**src/rtl/pulse_train_sequencer.sv**
```systemverilog
`timescale 1ns / 1ps
// pulse_train_sequencer: accepts a burst command (count, gap) and drives the
// downstream pulse generator with one start strobe per pulse, tracking each
// high/low excursion of the generator output until the burst completes, is
// aborted, or the generator stops responding.
//
// state      | meaning
// -----------+--------------------------------------------------------------
// IDLE       | ready for a command
// WAIT_READY | waiting (untimed) for the generator to report ready
// FIRE       | one cycle; start strobe is registered out of this state
// WAIT_HIGH  | waiting for gen_pulse to rise, timed
// WAIT_LOW   | waiting for gen_pulse to fall, timed
// GAP        | idle spacing before the next pulse
// DONE       | one cycle; done strobe is registered out of this state
module pulse_train_sequencer #(
    parameter int COUNT_W        = 8,
    parameter int GAP_W          = 16,
    parameter int TIMEOUT_CYCLES = 1024
) (
    input  logic               clk,
    input  logic               reset,
    input  logic               cmd_valid,
    output logic               cmd_ready,
    input  logic [COUNT_W-1:0] cmd_count,
    input  logic [GAP_W-1:0]   cmd_gap,
    input  logic               abort,
    input  logic               gen_ready,
    input  logic               gen_pulse,
    output logic               start,
    output logic               busy,
    output logic               done,
    output logic [COUNT_W-1:0] pulses_sent,
    output logic               error
);

    localparam int TMO_W = $clog2(TIMEOUT_CYCLES + 1);
    // The load cycle itself is not a decrement, so the terminal count is hit
    // after exactly TIMEOUT_CYCLES cycles in the timed state.
    localparam logic [TMO_W-1:0] TMO_LOAD = TMO_W'(TIMEOUT_CYCLES - 1);

    typedef enum logic [2:0] {
        IDLE,
        WAIT_READY,
        FIRE,
        WAIT_HIGH,
        WAIT_LOW,
        GAP,
        DONE
    } state_t;

    state_t             state;
    state_t             state_nxt;
    logic [COUNT_W-1:0] count_q;
    logic [GAP_W-1:0]   gap_q;
    logic [TMO_W-1:0]   tmo_cnt;
    logic [GAP_W-1:0]   gap_cnt;
    logic [COUNT_W-1:0] ps_next;
    logic               tmo_tc;
    logic               gap_tc;
    logic               accept;
    logic               tmo_load;
    logic               gap_load;
    logic               ps_inc;
    logic               err_set;

    assign ps_next   = pulses_sent + COUNT_W'(1);
    assign tmo_tc    = (tmo_cnt == '0);
    assign gap_tc    = (gap_cnt == '0);
    assign cmd_ready = (state == IDLE);
    assign busy      = (state != IDLE);

    // State register.
    always_ff @(posedge clk or negedge reset) begin
        if (!reset) begin
            state <= IDLE;
        end else begin
            state <= state_nxt;
        end
    end

    // Next-state and control strobes; losing gen_ready outranks abort so the
    // error is never masked, and a falling pulse is counted before abort acts.
    always_comb begin
        state_nxt = state;
        accept    = 1'b0;
        tmo_load  = 1'b0;
        gap_load  = 1'b0;
        ps_inc    = 1'b0;
        err_set   = 1'b0;
        case (state)
            IDLE: begin
                if (cmd_valid) begin
                    accept    = 1'b1;
                    state_nxt = (cmd_count == '0) ? DONE : WAIT_READY;
                end
            end
            WAIT_READY: begin
                if (abort) begin
                    state_nxt = DONE;
                end else if (gen_ready) begin
                    tmo_load  = 1'b1;
                    state_nxt = FIRE;
                end
            end
            FIRE: begin
                state_nxt = abort ? DONE : WAIT_HIGH;
            end
            WAIT_HIGH: begin
                if (!gen_ready) begin
                    err_set   = 1'b1;
                    state_nxt = DONE;
                end else if (!gen_pulse && tmo_tc) begin
                    err_set   = 1'b1;
                    state_nxt = DONE;
                end else if (abort) begin
                    state_nxt = DONE;
                end else if (gen_pulse) begin
                    tmo_load  = 1'b1;
                    state_nxt = WAIT_LOW;
                end
            end
            WAIT_LOW: begin
                if (!gen_pulse) begin
                    ps_inc = 1'b1;
                end
                if (!gen_ready) begin
                    err_set   = 1'b1;
                    state_nxt = DONE;
                end else if (!gen_pulse) begin
                    if (ps_next == count_q || abort) begin
                        state_nxt = DONE;
                    end else if (gap_q == '0) begin
                        state_nxt = WAIT_READY;
                    end else begin
                        gap_load  = 1'b1;
                        state_nxt = GAP;
                    end
                end else if (tmo_tc) begin
                    err_set   = 1'b1;
                    state_nxt = DONE;
                end else if (abort) begin
                    state_nxt = DONE;
                end
            end
            GAP: begin
                if (!gen_ready) begin
                    err_set   = 1'b1;
                    state_nxt = DONE;
                end else if (abort) begin
                    state_nxt = DONE;
                end else if (gap_tc) begin
                    state_nxt = WAIT_READY;
                end
            end
            DONE: begin
                state_nxt = IDLE;
            end
            default: begin
                state_nxt = IDLE;
            end
        endcase
    end

    // Command latch, pulse counter and sticky error flag.
    always_ff @(posedge clk or negedge reset) begin
        if (!reset) begin
            count_q     <= '0;
            gap_q       <= '0;
            pulses_sent <= '0;
            error       <= 1'b0;
        end else if (accept) begin
            count_q     <= cmd_count;
            gap_q       <= cmd_gap;
            pulses_sent <= '0;
            error       <= 1'b0;
        end else begin
            if (ps_inc) begin
                pulses_sent <= ps_next;
            end
            if (err_set) begin
                error <= 1'b1;
            end
        end
    end

    // Edge timeout and gap down-counters.
    always_ff @(posedge clk or negedge reset) begin
        if (!reset) begin
            tmo_cnt <= '0;
            gap_cnt <= '0;
        end else begin
            if (tmo_load) begin
                tmo_cnt <= TMO_LOAD;
            end else if ((state == WAIT_HIGH || state == WAIT_LOW) && !tmo_tc) begin
                tmo_cnt <= tmo_cnt - TMO_W'(1);
            end
            if (gap_load) begin
                gap_cnt <= gap_q - GAP_W'(1);
            end else if (state == GAP && !gap_tc) begin
                gap_cnt <= gap_cnt - GAP_W'(1);
            end
        end
    end

    // Registered one-cycle strobes out of FIRE and DONE.
    always_ff @(posedge clk or negedge reset) begin
        if (!reset) begin
            start <= 1'b0;
            done  <= 1'b0;
        end else begin
            start <= (state == FIRE);
            done  <= (state == DONE);
        end
    end

endmodule

```
**config.mk**
```make
export PLATFORM = asap7
export DESIGN_NAME = pulse_train_sequencer
export DESIGN_NICKNAME = d
export VERILOG_FILES = /design/src/rtl/pulse_train_sequencer.sv
export SDC_FILE = /design/constraint.sdc
export NUM_CORES = 1
export LEC_CHECK = 0
export BUFFER_PORTS_ARGS = -buffer_cell BUFx2_ASAP7_75t_R
export CORE_UTILIZATION = 47
export CORNER = TC
export CTS_BUF_LIST = BUFx16f_ASAP7_75t_R
export DETAILED_ROUTE_END_ITERATION = 8
export PLACE_DENSITY = 0.68
export SYNTH_ARGS = -nofsm -noshare
export SYNTH_HDL_FRONTEND = slang
export SYNTH_SLANG_ARGS = --single-unit
```
**constraint.sdc**
```tcl
# times in ps, capacitances in fF
create_clock -name clk -period 635 [get_ports clk]
set_input_delay 127 -clock clk [delete_from_list [all_inputs] [get_ports clk]]
set_output_delay 127 -clock clk [all_outputs]
set_load 0.5 [all_outputs]
```
# Word-level counts from Yosys, hierarchy flattened
# Cells that the tools add are included.
# W data, S select, Z words.
dict set report totals {
  register_bits 65
  latch_bits 0
  mem_bits_rw 0
  rom_bits 0
  inputBits 30
  out_inout_bits 13
  elab_cells 94
  n_memories 0
}
dict set report classes {
  addsub 4
  n_mul 0
  div 0
  magnitude_cmp 0
  eq_ne 12
  shift 0
  n_mux 50
  bitwise 0
  n_reduce_logical 19
}
# op count
set op_table {}
lappend op_table {{$mux W3} 18}
lappend op_table {{$logic_not A16 Y1} 2}
lappend op_table {{$mux W16} 2}
lappend op_table {{$sub A16 B1 Y16 const B} 2}
lappend op_table {{$mux W1} 23}
lappend op_table {{$mux W11} 2}
lappend op_table {{$pmux W3 S6} 1}
lappend op_table {{$mux W8} 2}
lappend op_table {{$logic_not A11 Y1} 1}
lappend op_table {{$sub A11 B1 Y11 const B} 1}
lappend op_table {{$ne A5 B5 Y1 const B} 2}
lappend op_table {{$eq A3 B3 Y1 const B} 3}
lappend op_table {{$add A8 B1 Y8 const B} 1}
lappend op_table {{$eq A8 B8 Y1} 1}
lappend op_table {{$logic_not A8 Y1} 1}
lappend op_table {{$reduce_bool A2 Y1} 4}
lappend op_table {{$eq A3 B2 Y1 const B} 2}
lappend op_table {{$reduce_and A5 Y1} 1}
lappend op_table {{$ne A4 B4 Y1 const B} 1}
lappend op_table {{$eq A3 B1 Y1 const B} 1}
lappend op_table {{$logic_and A1 B1 Y1} 3}
lappend op_table {{$logic_not A1 Y1} 3}
lappend op_table {{$logic_not A3 Y1} 1}
lappend op_table {{$ne A3 B3 Y1 const B} 1}
lappend op_table {{5 further kinds} 6}

# Logic depth before layout (Yosys ltp)
dict set report logic_depth {
  word_depth 8
  depth_mapped 14
  depth_no_buf 9
}

# Worst setup path after synthesis
# Ideal clock, no wire load.
dict set report synth_timing {
  path_kind {reg2reg}
  start {register pulses_sent[1]}
  end {register gap_cnt[9]}
  setup_ps 25.9
  arrival_ps 445.9
  t_required_ps 609.1
  slack_ps 163.1
  stages_incl_launch_ff 13
  path_buffers 3
  synth_period_minus_slack_ps 471.9
  cell_sequence {DFFASRHQNx1 -> OR5x1 -> BUFx6f -> XNOR2x1 -> AO221x1 -> OR4x1 -> BUFx3 -> AO21x1 -> AO222x2 -> BUFx6f -> OR4x1 -> OA211x2 -> AOI21x1}
}
dict set report synth_between {
  elab_chain_cells 8
  word_cells_on_any_way 9
  cone_classes {add/sub: 1; eq/ne: 1; mux: 5; reduce/logical: 2}
}
# element line_no
set synth_lines {}
lappend synth_lines {{start: declaration} 33} ;# output logic [COUNT_W-1:0] pulses_sent,
lappend synth_lines {{start signal: assignment} 179} ;# pulses_sent <= ps_next;
lappend synth_lines {{$add A8 B1 Y8 *} 67} ;# assign ps_next = pulses_sent + COUNT_W'(1);
lappend synth_lines {{$eq A8 B8 Y1 *} 131} ;# if (ps_next == count_q || abort) begin
lappend synth_lines {{$logic_or A1 B1 Y1 *} 131}
lappend synth_lines {{$mux W1 *} 131}
lappend synth_lines {{$mux W1 *} 130} ;# end else if (!gen_pulse) begin
lappend synth_lines {{$mux W1 *} 127} ;# if (!gen_ready) begin
lappend synth_lines {{$mux W1 *} 91} ;# case (state)
lappend synth_lines {{$mux W16 or $reduce_bool A2 Y1 (tied branches)} --}
lappend synth_lines {{end signal: assignment} 199} ;# gap_cnt <= gap_q - GAP_W'(1);
lappend synth_lines {{end signal: assignment} 201} ;# gap_cnt <= gap_cnt - GAP_W'(1);
lappend synth_lines {{end: declaration} 57} ;# logic [GAP_W-1:0] gap_cnt;
# Every way passes the cells marked *; elsewhere a longest branch is shown, timed or not.
# A chain may end at the register's enable or synchronous reset.

# Worst setup path in the final report
dict set report layout_timing {
  start {register pulses_sent[0]}
  end {register gap_cnt[9]}
}
# The elaborated chain is that of the path after synthesis.

==> qor.csv <==
stage;metric;value;unit
clock_network;Setup Buffers After CTS;0;
status;outcome;complete, no violations;
synthesis;Synth Area per Inst;0.138;µm²
synthesis;asr flop ratio synth;100;%
min_path;HP Class;register to register;
timing;clk_skew;3.90;ps
grt;maximum number of pins on one net before global-route repair;66;
power_and_ir_drop;Power Total;0.759;mW
critical_path;critical path class;register to register;
drt;final antenna-violating net count;0;
grt;total congestion overflow;0;
cells_and_area;final net count;589;
clock_network;TritonCTS Buffers;9;
clock_network;TritonCTS clock tree;done;
critical_path;Crit. End Element;register;
place;Routability Congestion;0.562;
timing;slew margin rel.;35.8;%
clock_network;Clk Latency, worst-skew pair;48;ps
die;# IOs;43;
synthesis;top_reg_cell synth;DFFASRHQNx1;
synthesis;sequential-to-total area share from yosys stat;38.8;%
critical_path;critical path's slowest cell;DFFASRHQNx1;
die;chip height;13.6;µm
drt;drt wl/cell;1.90;µm
timing;crit share post-route;83.4;%
timing;Max Clk Rate;1890;MHz
clock_network;Max Root-Sink Buffers;2;
die;row count;42;
die;Starting Density;48.5;%
synthesis;synth top area cells;DFFASRHQNx1 39%, AO21x1 7.4%, XNOR2x2 5.8%;
synthesis;Gate Count Post-Synth;461;
die;core area;131;µm²
grt;GRT Overall Usage;8.50;%
critical_path;crit path max fanout;17;
clock_network;Clock Sinks;65;
timing;final worst setup slack;105;ps
synthesis;area leader, netlist;DFFASRHQNx1;
drt;DRC;0;
cells_and_area;synthesis-to-finish area growth;15.9;%
timing;Slew @ Worst Pin;206;ps
cells_and_area;number of fill cells;693;
critical_path;worst-path cell chain;OR5x1, XNOR2x1, AO221x1, OR4x1, BUFx3, NAND2x1, AOI21x1, OR4x1, OA211x2, AOI21x1;
place;port bufs;42;
synthesis;Yosys top cell area share;38.8;%
critical_path;Worst Path Arrival;555;ps
clock_network;CTS root buffer;BUFx16f;
cells_and_area;final instance area;73.6;µm²
cells_and_area;Ant. Diodes;0;
critical_path;CP Launch Type;register;
clock_network;cts repair resizes;0;
cells_and_area;storage element area;24.6;µm²
grt;vias in the first global route;4158;
timing;min Tclk post-route;530;ps
synthesis;Synth Register Bits;65;
power_and_ir_drop;leak pwr;52.2;nW
timing;Final Setup Violations;0;
timing;RSZ-0062 raised after global routing;no;
cells_and_area;fraction of layout cells with a size suffix above 1;27.5;%
timing;final hold slack;58.3;ps
critical_path;Critical Path Max Stage Delay;82;ps
timing;Final Hold Viols;0;
place;DPL Wire Length;907;µm
clock_network;Worst-path clk slew;11;ps
clock_network;H-tree depth;3;
drt;final wirelength;1230;µm
power_and_ir_drop;Worst VDD drop;0.00346;V
grt;first-pass GRT wire length;1990;µm
place;post-place instance area;70.3;µm²
timing;setup TNS;0;ps
critical_path;Worst EP required;661;ps
clock_network;cts hold-fix bufs;0;
run;Max Cap Viol;0;
synthesis;Syn Std Cell Area;63.5;µm²
drt;total number of vias;4600;
synthesis;Cell variety after synth;39;
power_and_ir_drop;PD cells;10300;nW/µm²
drt;drt pass-1 iters;4;
drt;vias per std cell;7.10;
cells_and_area;Multi-input gate area;35.4;µm²
die;chip width;13.6;µm
place;pre-CTS WS;108;ps
drt;Iteration-0 DRC Markers;143;
timing;max-slew violations;0;
synthesis;Syn. warnings;1;
die;DIE AREA;186;µm²
-- worst paths after layout --
path,startpoint,endpoint,slack [ps],cells after the start
worst min-delay path,tmo_cnt[10],tmo_cnt[10],58,1
min in group asynchronous,reset,gap_cnt[5],131,2
max in group asynchronous,reset,pulses_sent[4],457,2
worst max-delay path,pulses_sent[0],gap_cnt[9],105,10
worst min register to register,tmo_cnt[10],tmo_cnt[10],58,1
worst max register to register,pulses_sent[0],gap_cnt[9],105,10
-- cells in the final DEF (no fill, tap or decap), types with 2 or more instances in the layout --
| cell | instances |
|---|---|
| AND2x2 | 19 |
| AND3x1 | 33 |
| AND4x1 | 11 |
| AND5x1 | 2 |
| AO21x1 | 54 |
| AO221x1 | 3 |
| AO31x2 | 2 |
| AO32x1 | 3 |
| AOI21x1 | 13 |
| AOI22x1 | 2 |
| BUFx16f | 9 |
| BUFx2 | 42 |
| BUFx3 | 5 |
| DFFASRHQNx1 | 65 |
| INVx1 | 34 |
| INVx2 | 5 |
| NAND2x1 | 24 |
| NAND3x1 | 2 |
| NOR2x1 | 34 |
| NOR3x1 | 5 |
| OA211x2 | 8 |
| OA21x2 | 16 |
| OAI21x1 | 10 |
| OAI22x1 | 2 |
| OR2x2 | 14 |
| OR3x1 | 27 |
| OR4x1 | 9 |
| OR5x1 | 5 |
| TIEHIx1 | 65 |
| XNOR2x1 | 3 |
| XNOR2x2 | 23 |
| XOR2x2 | 5 |
-- final cells by class --
cell class	instances	share of cell area (%)
timing repair buffer	47	4.75
clock buffer	9	3.92
tie	65	3.86
tap	84	3.33
multi-input combinational	337	48.0
clock inverter	7	0.634
sequential	65	33.5
inverter	34	2.02
-- cells in the mapped netlist, types with 2 or more instances --
master	count
OR4x1	9
XOR2x2	5
DFFASRHQNx1	65
AO31x2	2
AND2x2	19
OAI21x1	10
NAND2x1	24
BUFx6f	3
NOR2x1	34
OA211x2	8
AOI21x1	13
NAND3x1	2
NOR3x1	5
AO21x1	54
AO32x1	3
AND3x1	33
AND4x1	11
XNOR2x1	3
XNOR2x2	23
AOI22x1	2
AO221x1	3
OR3x1	27
OAI22x1	2
OR5x1	5
OA21x2	16
INVx1	34
AND5x1	2
BUFx2	20
OR2x2	14
-- worst max-delay path: cells and delay by family (launching register included) --
kind | cells | cell delay [ps]
DFF | 1 | 82
AOI/OAI and AO/OA | 4 | 132
xor gates and xnor gates | 1 | 33
and+or+nand+nor | 4 | 224
buffers and inverters | 1 | 31
-- flip-flops by register name (all words and copies together), names as in the netlist --
| name | count |
|---|---|
| gap_cnt | 16 |
| gap_q | 16 |
| tmo_cnt | 11 |
| count_q | 8 |
| pulses_sent | 8 |
| state | 3 |
| done | 1 |
| error | 1 |
| start | 1 |
-- stage by stage --
stage	utilization [%]	std cells
floorplan	-	525
global placement	53.6	632
detailed placement	53.6	632
CTS	56.2	648
global route	56.2	648
finish	56.2	648
-- cells by family after synthesis --
group                    synth area share [%]
buffers and inverters                    5.46
AO/OA/AOI/OAI                            20.5
AND/OR/NAND/NOR                          27.1
adder cells (fa/ha/maj)                 0.207
XOR/XNOR                                 7.90
other                                  0.0689
flip-flops                               38.8
-- layer usage --
metal | up-vias | wire length (µm) | GRT usage, %
M7 | - | 0 | 0
M6 | 0 | 0 | 0
M5 | 0 | 39 | 2.63
M4 | 45 | 108 | 2.93
M3 | 267 | 614 | 16.7
M2 | 2547 | 472 | 19.5
M1 | 1741 | - | -
-- power by group --
group          internal (mW)  switching [mW]
Clock                  0.100          0.0569
Sequential             0.198          0.0720
Combinational          0.181           0.151
Total                  0.480           0.280
Note: power is estimated with default switching activity, not from simulation.
